<file path="config.mk">
export PLATFORM = ihp-sg13g2
export DESIGN_NAME = vga_rect_filler
export DESIGN_NICKNAME = d
export VERILOG_FILES = /design/src/rtl/vga_rect_filler.sv
export SDC_FILE = /design/constraint.sdc
export NUM_CORES = 1
export LEC_CHECK = 0
export BUFFER_PORTS_ARGS = -buffer_cell sg13g2_buf_4
export CAP_MARGIN = 20
export CORE_ASPECT_RATIO = 1.2
export CORE_MARGIN = 22
export CORE_UTILIZATION = 59
export CTS_CLUSTER_DIAMETER = 150
export CTS_CLUSTER_SIZE = 7
export DETAILED_ROUTE_END_ITERATION = 16
export GPL_TIMING_DRIVEN = 0
export HOLD_SLACK_MARGIN = 0.1
export PLACE_DENSITY = 0.82
export SETUP_SLACK_MARGIN = 0.02
export SYNTH_ARGS = -nofsm -noshare
export SYNTH_HDL_FRONTEND = slang
export SYNTH_SLANG_ARGS = --single-unit
</file>
<file path="constraint.sdc">
create_clock -name clock -period 2.5 [get_ports clock]
set_clock_uncertainty 0.05 [all_clocks]
set_input_delay 0.5 -clock clock [delete_from_list [all_inputs] [get_ports clock]]
set_output_delay 0.5 -clock clock [all_outputs]
set_load 0.02 [all_outputs]
</file>
<file path="src/rtl/vga_rect_filler.sv">
`default_nettype none
// +----------------------------------------------------------------------------+
// | vga_rect_filler: clipped filled-rectangle plotter for vga_adapter           |
// | Optional macro RECT_OUTLINE_EN adds an outline-only mode.                   |
// | Rev 1.0 - initial release                                                   |
// +----------------------------------------------------------------------------+
module vga_rect_filler #(
    parameter int X_BITS      = 8,
    parameter int Y_BITS      = 7,
    parameter int COLOUR_BITS = 3,
    parameter int H_RES       = 160,
    parameter int V_RES       = 120
) (
    input  logic                   clock,
    input  logic                   resetn,
    input  logic                   start,
    input  logic [X_BITS-1:0]      x0,
    input  logic [Y_BITS-1:0]      y0,
    input  logic [X_BITS-1:0]      width,
    input  logic [Y_BITS-1:0]      height,
    input  logic [COLOUR_BITS-1:0] colour,
`ifdef RECT_OUTLINE_EN
    input  logic                   outline,
`endif
    output logic                   busy,
    output logic                   done,
    output logic [X_BITS-1:0]      x_out,
    output logic [Y_BITS-1:0]      y_out,
    output logic [COLOUR_BITS-1:0] colour_out,
    output logic                   plot
);

    localparam logic [X_BITS:0] c_x_max = (X_BITS+1)'(H_RES - 1);
    localparam logic [Y_BITS:0] c_y_max = (Y_BITS+1)'(V_RES - 1);
    localparam logic [X_BITS:0] c_x_lim = (X_BITS+1)'(H_RES);
    localparam logic [Y_BITS:0] c_y_lim = (Y_BITS+1)'(V_RES);

    typedef enum logic [1:0] {
        S_IDLE = 2'd0,
        S_DRAW = 2'd1,
        S_DONE = 2'd2
    } state_t;

    state_t                 r_state;
    logic [X_BITS-1:0]      r_xs;
    logic [X_BITS-1:0]      r_xe;
    logic [X_BITS-1:0]      r_cx;
    logic [Y_BITS-1:0]      r_ys;
    logic [Y_BITS-1:0]      r_ye;
    logic [Y_BITS-1:0]      r_cy;
    logic [COLOUR_BITS-1:0] r_col;
    logic                   r_outline;

    logic                   w_outline;
    logic [X_BITS:0]        w_x_sum;
    logic [Y_BITS:0]        w_y_sum;
    logic [X_BITS-1:0]      w_xe;
    logic [Y_BITS-1:0]      w_ye;
    logic                   w_degen;
    logic                   w_last_col;
    logic                   w_last;
    logic [X_BITS-1:0]      w_nx;
    logic [Y_BITS-1:0]      w_ny;
    logic                   w_edge;

`ifdef RECT_OUTLINE_EN
    assign w_outline = outline;
`else
    assign w_outline = 1'b0;
`endif

    // End coordinates are formed one bit wider so a large width cannot wrap.
    assign w_x_sum = {1'b0, x0} + {1'b0, width} - 1'b1;
    assign w_y_sum = {1'b0, y0} + {1'b0, height} - 1'b1;
    assign w_xe    = (w_x_sum > c_x_max) ? c_x_max[X_BITS-1:0] : w_x_sum[X_BITS-1:0];
    assign w_ye    = (w_y_sum > c_y_max) ? c_y_max[Y_BITS-1:0] : w_y_sum[Y_BITS-1:0];
    assign w_degen = (width == '0) || (height == '0) ||
                     ({1'b0, x0} >= c_x_lim) || ({1'b0, y0} >= c_y_lim);

    assign w_last_col = (r_cx == r_xe);
    assign w_last     = w_last_col && (r_cy == r_ye);
    assign w_nx       = w_last_col ? r_xs : r_cx + 1'b1;
    assign w_ny       = w_last_col ? r_cy + 1'b1 : r_cy;
    assign w_edge     = (w_nx == r_xs) || (w_nx == r_xe) || (w_ny == r_ys) || (w_ny == r_ye);

    always_ff @(posedge clock) begin
        if (!resetn) begin
            r_state    <= S_IDLE;
            r_xs       <= '0;
            r_xe       <= '0;
            r_cx       <= '0;
            r_ys       <= '0;
            r_ye       <= '0;
            r_cy       <= '0;
            r_col      <= '0;
            r_outline  <= 1'b0;
            busy       <= 1'b0;
            done       <= 1'b0;
            plot       <= 1'b0;
            x_out      <= '0;
            y_out      <= '0;
            colour_out <= '0;
        end else begin
            case (r_state)
                S_IDLE: begin
                    busy <= 1'b0;
                    done <= 1'b0;
                    plot <= 1'b0;
                    if (start) begin
                        busy      <= 1'b1;
                        r_xs      <= x0;
                        r_ys      <= y0;
                        r_xe      <= w_xe;
                        r_ye      <= w_ye;
                        r_col     <= colour;
                        r_outline <= w_outline;
                        if (w_degen) begin
                            r_state <= S_DONE;
                            done    <= 1'b1;
                        end else begin
                            // The origin is always on the perimeter, so it plots in both modes.
                            r_state    <= S_DRAW;
                            r_cx       <= x0;
                            r_cy       <= y0;
                            x_out      <= x0;
                            y_out      <= y0;
                            colour_out <= colour;
                            plot       <= 1'b1;
                        end
                    end
                end
                S_DRAW: begin
                    if (w_last) begin
                        r_state <= S_DONE;
                        plot    <= 1'b0;
                        done    <= 1'b1;
                    end else begin
                        r_cx  <= w_nx;
                        r_cy  <= w_ny;
                        x_out <= w_nx;
                        y_out <= w_ny;
                        plot  <= !r_outline || w_edge;
                    end
                end
                S_DONE: begin
                    r_state <= S_IDLE;
                    busy    <= 1'b0;
                    done    <= 1'b0;
                end
                default: begin
                    r_state <= S_IDLE;
                    busy    <= 1'b0;
                    done    <= 1'b0;
                    plot    <= 1'b0;
                end
            endcase
        end
    end

endmodule
`default_nettype wire

</file>
==> results of run 1 <==
## worst reg2reg max path, stage by stage (launching register included)
cell	delay [ns]
dfrbpq_1	0.25
xor2_1	0.13
nor4_1	0.26
nand2_2	0.22
nor3_1	0.27
nand2b_1	0.15
a21oi_2	0.08
buf_1	0.15
buf_1	0.12
buf_1	0.17
o21ai_1	0.12
nor2_1	0.05
## kinds of logic after synthesis
group	Yosys count	synth area share, %
AO/OA/AOI/OAI	123	19.1
other	1	0.110
flip-flops	46	34.1
XOR/XNOR	45	9.88
multiplexers	6	1.65
AND/OR/NAND/NOR	218	28.7
buffers and inverters	50	6.45
## final cells by class
type                            count  area [µm²]  share of cell area (%)
Clock buffer                        9         131                    1.67
Inverter                           10        54.4                   0.694
Multi-Input combinational cell    392        3930                    50.1
Tie cell                           46         334                    4.26
Buffer                             40         372                    4.74
Sequential cell                    46        2250                    28.7
Timing Repair Buffer               63         762                    9.72
Clock inverter                      2        10.9                   0.139
## through the flow
stage	hold WS (ns)	power, µW	std cells	util (%)
floorplan	0.224	1430	534	-
global placement	0.239	1560	576	69.0
detailed placement	0.244	1590	597	70.4
CTS	0.256	1890	608	71.7
global route	0.269	1960	608	71.7
finish	0.257	1890	608	71.7
## sequential cells by signal, indices dropped and copies added, names as in the netlist
register	count
r_cx	8
r_xe	8
r_xs	8
r_cy	7
r_ye	7
colour_out	3
r_state	2
busy	1
done	1
plot	1
## worst max-delay path by stage
stage               endpoint  slack, ns  cells past startpoint
finish               r_cx[3]       0.35                     11
global route            plot       0.24                     11
CTS                  r_cx[3]       0.42                     11
detailed placement   r_ye[3]       0.19                     11
global placement     r_ye[3]       0.24                     11
floorplan            r_xe[0]       0.47                     13
## report_power, final
| part | internal (µW) | switching, µW |
|---|---|---|
| Sequential | 1070 | 41.4 |
| Clock | 135 | 167 |
| Combinational | 205 | 266 |
| Total | 1410 | 475 |
## cells in the final DEF (no fill, tap or decap)
cell / instances
xor2_1: 20
a21o_2: 1
and2_1: 26
buf_2: 5
nand2b_1: 15
nand2_2: 1
a221oi_1: 13
nand4_1: 5
nand3_1: 15
nor4_1: 8
a21oi_1: 39
dfrbpq_1: 46
nor4_2: 3
a21o_1: 4
nor3_1: 20
inv_1: 12
nand2b_2: 1
buf_1: 51
buf_8: 4
nand2_1: 59
o21ai_1: 48
nand3b_1: 2
or2_1: 10
nor2_1: 40
or4_1: 1
nor2_2: 1
nor2b_1: 6
mux2_1: 6
xnor2_1: 25
a22oi_1: 11
and3_1: 1
tiehi: 46
a21oi_2: 7
or3_1: 4
buf_4: 52
## per-layer routing
metal / vias up / part of all wire, % / global-route usage [%]
Metal4: 0 / 5.2 / 0
Metal3: 160 / 40 / 12.4
Metal2: 1765 / 55 / 25.4
Metal1: 1915 / - / -
Metal5: - / 0 / 0
==> impl_results.md, run 1 <==
* Well-Tap Cells at 0
* Post-layout minimum cycle time at 2.15 ns
* Via-to-Cell Ratio at 6.32
* Crit path launch type: flip-flop
* Run status: complete, no violations
* Data arrival, critical path at ~2.2 ns
* Final count of negative-setup-slack endpoints at 0
* Most instantiated flip-flop cell in the synthesis netlist: dfrbpq_1
* # IOs at between 50 and 60
* Setup_tns at 0 ns
* Share of layout cells above drive strength 1 at between 10% and 20%
* First-pass iteration count of the detailed router at 4
* MaxCap Viol Count at 0
* Type of the most critical hold path: reg -> reg
* Cts repair resizes at 0
* Area overhead of the layout relative to synthesis at 18.6%
* Total Die Area at 0.0225 mm²
* Family of cells with the greatest summed delay on the critical path: simple AND/OR/NAND/NOR gates
* Yosys warns at 1
* Final standard cell area without fillers at between 0.007 and 0.008 mm²
* Routed wl Metal3 at slightly below 6 mm
* Most frequently used cell type in the post-synthesis netlist: nand2_1
* Crit path buffers/inverters at 3
* Number of hold buffers added after cts at 0
* Number of max-fanout violations in the final report at 0
* Routability-driven placement congestion ratio at between 0.5 and 0.6
* Total power density per cell area at roughly 240 mW/mm²
* Detailed Place HPWL at approximately 12 mm
* Data required time at the worst endpoint at 2.57 ns
* Width of the die at between 100 and 150 µm
* CTS tree: built
* Post-DP Area at 0.00770 mm²
* Top post-synthesis cells by count: nand2_1 (59), o21ai_1 (48), dfrbpq_1 (46), nor2_1 (40), a21oi_1 (39)
* Mean routed wirelength per cell at approximately 25 µm
* Wire length of the first global-routing pass at 23.4 mm
* Maximum clock path buffer count at 2
* Crit Reg-Reg Endpoint: r_cx[3]
* Number of design-rule violations left by the first detailed-router iteration at between 200 and 300
* Number of global-route vias before repair at 3,663
* Clock-pin slew reported for the worst setup and hold paths after clock tree synthesis at approximately 0.04 ns
* Worst max-slew margin expressed relative to the limit at between 80 and 90%
* Sequential area share after synthesis at about 34%
* Total clock buffers created by CTS at 9
* Initial Utilization at between 60 and 70%
* Die Y-Extent at between 150 and 200 µm
* Library cell contributing the largest single delay on the critical path: nor3_1
* Largest cells by area after synthesis: dfrbpq_1 (34%), o21ai_1 (6.6%), nand2_1 (6.5%)
* Root Buffer: buf_4
* Vias at ~3,800
* Number of levels in the clock H-tree at 3
* Mean cell area of the mapped netlist at between 10 and 15 µm²
* Startpoint of the lowest-slack hold path: busy
* Antenna-violating nets left at 0
* Clock insertion delay at the later pin of the skew report at between 0.2 and 0.25 ns
* Most frequent CP cell: buf_1
* RR Startpoint: r_cx[2]
* Count of cells along the worst register-to-register path at 11
* Cells traversed along the worst timing path: xor2_1 -> nor4_1 -> nand2_2 -> nor3_1 -> nand2b_1 -> a21oi_2 -> buf_1 -> buf_1 -> buf_1 -> o21ai_1 -> nor2_1
* Final Hold Violating Endpoints at 0
* Register-to-register path setup slack at ~0.35 ns
* Crit. End Element: flip-flop
* Worst setup slack after placement at roughly 0.19 ns
* Start point of the critical path: r_cx[2]
* Total of fill cells in the finished design at 550
* Number of antenna violations at the first check in global routing at 0
* Peak supply drop at about 2300 µV
* Highest cell delay on the worst timing path at approximately 0.27 ns
* Detail Route Metal4 WL at 779 µm
* Fmax at ~470 MHz
* TritonCTS sink count at between 40 and 50
* Largest net degree at the start of global routing at 9
* Worst Hold End: busy
* Cell area after technology mapping at between 0.006 and 0.007 mm²
* Crit Path Category: reg -> reg
* RSZ-0062 raised after global routing: false
* Final Slew Violations at 0
* Final period util at a little under nine tenths
* Number of distinct library cells after synthesis at 35
* Worst hold path depth at 2
* Maximum net fanout on the critical path at 8
* Leakage at roughly 0.23 µW
* Ant. Diodes at 0
* Slew at the pin with the worst max-slew slack at 0.348 ns
* Standard-cell rows at 30
* Area of the core region at roughly 0.011 mm²
* Gr usage total at 9.08%
* Number of buffer cells added on primary ports at 42
* Total wire length at around 15 mm
* DRC violations left at 0
* Slack of the critical path at 0.354 ns
* Wl on Metal2 at about 8.3 mm
* Cell taking the most area after synthesis: dfrbpq_1
* Yosys top cell area share at around a third
* Cells after Synth at between 400 and 500
* Post-synthesis sequential element count at 46
* Final nets at about 640
* # Post-CTS Setup Buffers at 0
* Grt total ovfl at 0
Note: power is estimated with default switching activity, not from simulation.
==> run 2: changes to the inputs <==
--- a/config.mk
+++ b/config.mk
@@ -9,13 +9,13 @@
 export CAP_MARGIN = 20
 export CORE_ASPECT_RATIO = 1.2
 export CORE_MARGIN = 22
-export CORE_UTILIZATION = 59
+export CORE_UTILIZATION = 50
 export CTS_CLUSTER_DIAMETER = 150
 export CTS_CLUSTER_SIZE = 7
 export DETAILED_ROUTE_END_ITERATION = 16
 export GPL_TIMING_DRIVEN = 0
 export HOLD_SLACK_MARGIN = 0.1
-export PLACE_DENSITY = 0.82
+export PLACE_DENSITY = 0.71
 export SETUP_SLACK_MARGIN = 0.02
 export SYNTH_ARGS = -nofsm -noshare
 export SYNTH_HDL_FRONTEND = slang
==> run 2 against run 1 <==
Fmax fell by 3.5%. First-iteration DRC count fell by 6.6%. Design area did not move. Register-to-register slack got worse by 0.08 ns. Hold slack got worse by 0.0032 ns. Setup slack got worse by 0.078 ns. Core utilization fell by 12 points. Global-route usage fell by 0.92 points. Via count fell by 5.2%. Routed wire length fell by 2.1%. Sequential power barely moved. Critical path type unchanged.
==> impl_results.md, run 2 (same netlist as run 1, synthesis figures left out) <==
* Run status: complete, no violations
* Wl on Metal2 at around 8 mm
* Worst setup slack after placement at roughly 0.16 ns
* Clock insertion delay at the later pin of the skew report at 0.24 ns
* Peak supply drop at ~7300 µV
* Number of hold buffers added after cts at 0
* Mean routed wirelength per cell at between 20 and 25 µm
* Final Slew Violations at 0
* Well-Tap Cells at 0
* Maximum clock path buffer count at 2
* Number of global-route vias before repair at 3,574
* # IOs at between 50 and 60
* Wire length of the first global-routing pass at roughly 23 mm
* Crit Path Category: reg -> reg
* Register-to-register path setup slack at approximately 0.28 ns
* Data arrival, critical path at about 2.3 ns
* Slack of the critical path at ~0.28 ns
* # Post-CTS Setup Buffers at 0
* Final period util at about nine tenths
* RSZ-0062 raised after global routing: false
* Ant. Diodes at 0
* Fmax at 450 MHz
* Post-DP Area at roughly 0.0077 mm²
* Number of levels in the clock H-tree at 3
* CTS tree: built
* Cts repair resizes at 0
* DRC violations left at 0
* Worst max-slew margin expressed relative to the limit at between 80% and 90%
* First-pass iteration count of the detailed router at 4
* Gr usage total at slightly above 8%
* Area of the core region at between 0.01 and 0.015 mm²
* Number of design-rule violations left by the first detailed-router iteration at 270
* Share of layout cells above drive strength 1 at 12.3%
* Post-layout minimum cycle time at 2.22 ns
* Largest net degree at the start of global routing at 9
* Final nets at between 600 and 700
* Vias at about 3,600
* Setup_tns at 0 ns
* Grt total ovfl at 0
* Cells traversed along the worst timing path: xor2_1 -> nor4_1 -> nand2_2 -> nor3_1 -> nand2b_1 -> a21oi_2 -> buf_1 -> buf_1 -> buf_1 -> o21ai_1 -> nor2_1
* Width of the die at ~150 µm
* Biggest registers after layout: r_cx: 8 flops, r_xe: 8 flops, r_xs: 8 flops
* Crit path launch type: flip-flop
* Count of cells along the worst register-to-register path at 11
* Data required time at the worst endpoint at 2.58 ns
* Sequential standard cell area at 0.00225 mm²
* Detailed Place HPWL at between 10 and 15 mm
* Total wire length at roughly 15 mm
* Number of max-fanout violations in the final report at 0
* Crit. End Element: flip-flop
* Number of cells in the design after placement at a little under 600
* Highest cell delay on the worst timing path at 0.32 ns
* Detail Route Metal4 WL at a little under 800 µm
* Number of buffer cells added on primary ports at 42
* Final standard cell area without fillers at roughly 0.0078 mm²
* Standard-cell rows at 33
* Die Y-Extent at between 150 and 200 µm
* Number of antenna violations at the first check in global routing at 0
* Worst hold path depth at 2
* Initial Utilization at between 50 and 60%
* Routability-driven placement congestion ratio at 0.509
* Most frequent CP cell: buf_1
* Slew at the pin with the worst max-slew slack at 0.396 ns
* Library cell contributing the largest single delay on the critical path: nor4_1
* Leakage at about 0.36 µW
* Maximum net fanout on the critical path at 8
* Type of the most critical hold path: reg -> reg
* Commonest non-fill, non-tap cell in the layout: nand2_1
* Total power density per cell area at approximately 240 mW/mm²
* Layout Cells excl Fill at 608
* TritonCTS sink count at 46
* Commonest cells after routing, fill and taps aside: nand2_1 (59), buf_4 (52), buf_1 (51)
* Routed wl Metal3 at 6.00 mm
* Root Buffer: buf_4
* MaxCap Viol Count at 0
* Final count of negative-setup-slack endpoints at 0
* Area occupied by multi-input gates at 0.00393 mm²
* Core utilization of the finished layout at between 60% and 70%
* Total of fill cells in the finished design at 768
* Antenna-violating nets left at 0
* Final Hold Violating Endpoints at 0
* Area overhead of the layout relative to synthesis at 18.6%
* Total clock buffers created by CTS at 9
* Total Die Area at roughly 0.025 mm²
* Via-to-Cell Ratio at between 5 and 6
* Clock-pin slew reported for the worst setup and hold paths after clock tree synthesis at 0.05 ns
==> run 2: cell counts in the layout (fill, tap and decap cells not counted) <==
No cell type changed its count.
==> run 2: metrics by stage <==
step	total power [µW]	hold WS (ns)
after global routing	1970	0.270
after floorplan	1430	0.224
after CTS	1880	0.251
after detailed placement	1590	0.238
final	1880	0.254
after global placement	1570	0.237
==> run 2: path summary, 6_finish.rpt <==
check,startpoint,end
worst max register to register,r_cx[5],r_cx[3]
worst min-delay path,r_xe[7],r_xe[7]
worst max-delay path,r_cx[5],r_cx[3]
worst min register to register,r_xe[7],r_xe[7]
==> run 2: worst max-delay path: cells and delay by family (launching register included) <==
family          cells  cell delay, ns
flops               1            0.24
xor+xnor            1            0.13
buf+inv             3            0.47
compound gates      2            0.21
simple gates        5            1.03
==> run 2: layout make-up <==
type	instances	area share, %
Multi-Input combinational cell	392	50.1
Sequential cell	46	28.7
Timing Repair Buffer	63	9.72
Buffer	40	4.74
Tie cell	46	4.26
Clock buffer	9	1.67
Inverter	10	0.694
Clock inverter	2	0.139
==> run 2: power breakdown <==
| group | switching (µW) | internal, µW |
|---|---|---|
| combinational | 267 | 205 |
| sequential | 39.9 | 1070 |
| clock | 163 | 135 |
| total | 470 | 1410 |
==> run 2: routing by layer <==
layer   vias up  track usage (%)  part of all wire [%]
Metal5        -                0                     0
Metal4        0            0.496                   5.3
Metal3      115             11.6                    41
Metal2     1614             21.8                    54
Metal1     1910                -                     -
==> run 3: changes to the inputs <==
--- a/config.mk
+++ b/config.mk
@@ -17,6 +17,7 @@
 export HOLD_SLACK_MARGIN = 0.1
 export PLACE_DENSITY = 0.71
 export SETUP_SLACK_MARGIN = 0.02
+export SLEW_MARGIN = 20
 export SYNTH_ARGS = -nofsm -noshare
 export SYNTH_HDL_FRONTEND = slang
 export SYNTH_SLANG_ARGS = --single-unit
==> constraint.sdc (replaced) <==
create_clock -name clock -period 2.5 [get_ports clock]
set_clock_uncertainty 0.05 [all_clocks]
set_input_delay 0.125 -clock clock [delete_from_list [all_inputs] [get_ports clock]]
set_output_delay 0.125 -clock clock [all_outputs]
set_load 0.02 [all_outputs]
==> run 3 against run 2 <==
Global-route usage grew 0.064 points. Combinational power grew 2%. Register-to-register slack is essentially flat. Critical path depth is the same. Hold slack lost 0.14 ns. First-iteration DRC count grew 8.1%. Routed wire length grew 0.88%. Fmax shrank 0.31%. Design area grew 2.3%. Critical endpoint unchanged. Largest power group unchanged.
==> impl_results.md, run 3 (same netlist as run 1, synthesis figures left out) <==
* Clock insertion delay at the later pin of the skew report at ~0.24 ns
* CTS tree: built
* Total power density per cell area at between 200 and 250 mW/mm²
* Initial Utilization at about 50%
* First-pass iteration count of the detailed router at 4
* Worst max-slew margin expressed relative to the limit at a little over four fifths
* Data arrival, critical path at approximately 2.3 ns
* Number of levels in the clock H-tree at 3
* Data required time at the worst endpoint at 2.58 ns
* Vias at around 3,700
* Sequential standard cell area at 0.00225 mm²
* Run status: complete, no violations
* Layout Cells excl Fill at just over 600
* Highest cell delay on the worst timing path at approximately 0.32 ns
* Slew at the pin with the worst max-slew slack at ~0.40 ns
* Number of max-fanout violations in the final report at 0
* Number of cells in the design after placement at slightly below 600
* Wire length of the first global-routing pass at 23.3 mm
* Crit path launch type: flip-flop
* Total clock buffers created by CTS at 9
* Clk pwr share at between 10% and 20%
* DRC violations left at 0
* Final count of negative-setup-slack endpoints at 0
* Clock-pin slew reported for the worst setup and hold paths after clock tree synthesis at 0.05 ns
* Share of layout cells above drive strength 1 at around 12%
* Fmax at roughly 450 MHz
* TritonCTS sink count at 46
* Total wire length at between 10 and 15 mm
* Library cell contributing the largest single delay on the critical path: nor4_1
* RSZ-0062 raised after global routing: false
* Via-to-Cell Ratio at approximately 6
* Endpoint of the most critical setup path: r_cx[3]
* Maximum net fanout on the critical path at 8
* Detailed Place HPWL at about 12 mm
* Area occupied by multi-input gates at 0.00393 mm²
* P_sw at approximately 470 µW
* RR Startpoint: r_cx[5]
* Width of the die at approximately 150 µm
* Crit. End Element: flip-flop
* Most frequent CP cell: buf_1
* Commonest non-fill, non-tap cell in the layout: nand2_1
* Number of buffer cells added on primary ports at 42
* Ant. Diodes at 0
* Cells traversed along the worst timing path: xor2_1 -> nor4_1 -> nand2_2 -> nor3_1 -> nand2b_1 -> a21oi_2 -> buf_1 -> buf_1 -> buf_1 -> o21ai_1 -> nor2_1
* Mean routed wirelength per cell at roughly 24 µm
* Commonest cells after routing, fill and taps aside: nand2_1 (59), buf_4 (52), buf_1 (51)
* Part of the power in registers at roughly 60%
* Final Slew Violations at 0
* Gr usage total at approximately 8.2%
* Grt total ovfl at 0
* Area overhead of the layout relative to synthesis at 21.3%
* Area of the core region at around 0.013 mm²
* Peak supply drop at around 7300 µV
* Routability-driven placement congestion ratio at roughly 0.51
* Post-layout minimum cycle time at about 2.2 ns
* Register-to-register path setup slack at approximately 0.27 ns
* Switching Fraction at roughly 25%
* Crit Reg-Reg Endpoint: r_cx[3]
* Type of the most critical hold path: in -> reg
* Die Y-Extent at between 150 and 200 µm
* MaxCap Viol Count at 0
* Biggest registers after layout: r_cx: 8 flops, r_xe: 8 flops, r_xs: 8 flops
* Internal power at 1420 µW
* Number of global-route vias before repair at between 3,000 and 4,000
* Final period util at between 80 and 90%
* Final Hold Violating Endpoints at 0
* Largest net degree at the start of global routing at 9
* Total Die Area at roughly 0.025 mm²
* Antenna-violating nets left at 0
* Root Buffer: buf_4
* Leakage at 0.349 µW
* # IOs at 57
* Setup_tns at 0 ns
* Well-Tap Cells at 0
* Final nets at around 660
* # Post-CTS Setup Buffers at 0
* Standard-cell rows at 33
* Combinational share of power at approximately a quarter
* Number of design-rule violations left by the first detailed-router iteration at 292
* Start point of the critical path: r_cx[5]
* Crit Path Category: reg -> reg
* Count of cells along the worst register-to-register path at 11
* Total of fill cells in the finished design at ~760
* Maximum clock path buffer count at 2
* Number of antenna violations at the first check in global routing at 0
==> run 3: metal layers <==
metal / vias to the layer above / global-route usage [%] / part of all wire (%) / wire length, µm
Metal1: 1934 / - / - / -
Metal2: 1616 / 22.1 / 53 / 7880
Metal3: 122 / 11.7 / 41 / 6040
Metal4: 0 / 0.496 / 6.0 / 888
Metal5: - / 0 / 0 / 0
==> run 3: worst min path at each step <==
stage | start | to | slack (ns) | depth (start not counted)
after floorplan | x0[0] | r_xs[0] | 0.18 | 2
final | x0[6] | r_xs[6] | 0.11 | 3
after global placement | r_xe[7] | r_xe[7] | 0.24 | 2
after CTS | colour[0] | colour_out[0] | 0.10 | 3
after global routing | x0[3] | r_xs[3] | 0.12 | 3
after detailed placement | r_xe[7] | r_xe[7] | 0.24 | 2
==> run 3: cell type report <==
cell class,count,area share [%]
Sequential cell,46,28.1
Multi-Input combinational cell,392,48.9
Tie cell,46,4.16
Clock buffer,9,1.63
Inverter,10,0.678
Timing Repair Buffer,74,11.7
Clock inverter,2,0.136
Buffer,40,4.64
==> run 3: what timing repair did <==
action,4_1_cts,5_1_grt
hold buffers,9,2
endpoints found under the setup margin,0,0
hold endpoints to repair,10,2
resized for setup,0,0
==> run 3: worst max-delay path: cells and delay by family (launching register included) <==
kind | cells | cell delay, ns
AO/OA/AOI/OAI | 2 | 0.21
XOR/XNOR | 1 | 0.13
buffers and inverters | 3 | 0.47
flip-flops | 1 | 0.24
AND/OR/NAND/NOR | 5 | 1.02
==> run 3: power by group through the flow <==
stage                     clock [µW]  combinational (µW)  sequential (µW)
after floorplan                    0                 298             1130
after global placement             0                 440             1130
after detailed placement           0                 467             1130
after CTS                        301                 478             1110
after global routing             330                 532             1120
final                            300                 483             1110
==> run 3: stage by stage <==
step	hold WS, ns	power [µW]	util (%)	setup WS [ns]	cell area, µm²
detailed placement	0.238	1590	59.0	0.323	7700
global placement	0.237	1570	57.8	0.548	7550
floorplan	0.181	1430	-	0.843	6940
finish	0.110	1900	61.5	0.269	8020
CTS	0.102	1890	61.2	0.305	7990
global route	0.121	1980	61.5	0.0817	8020
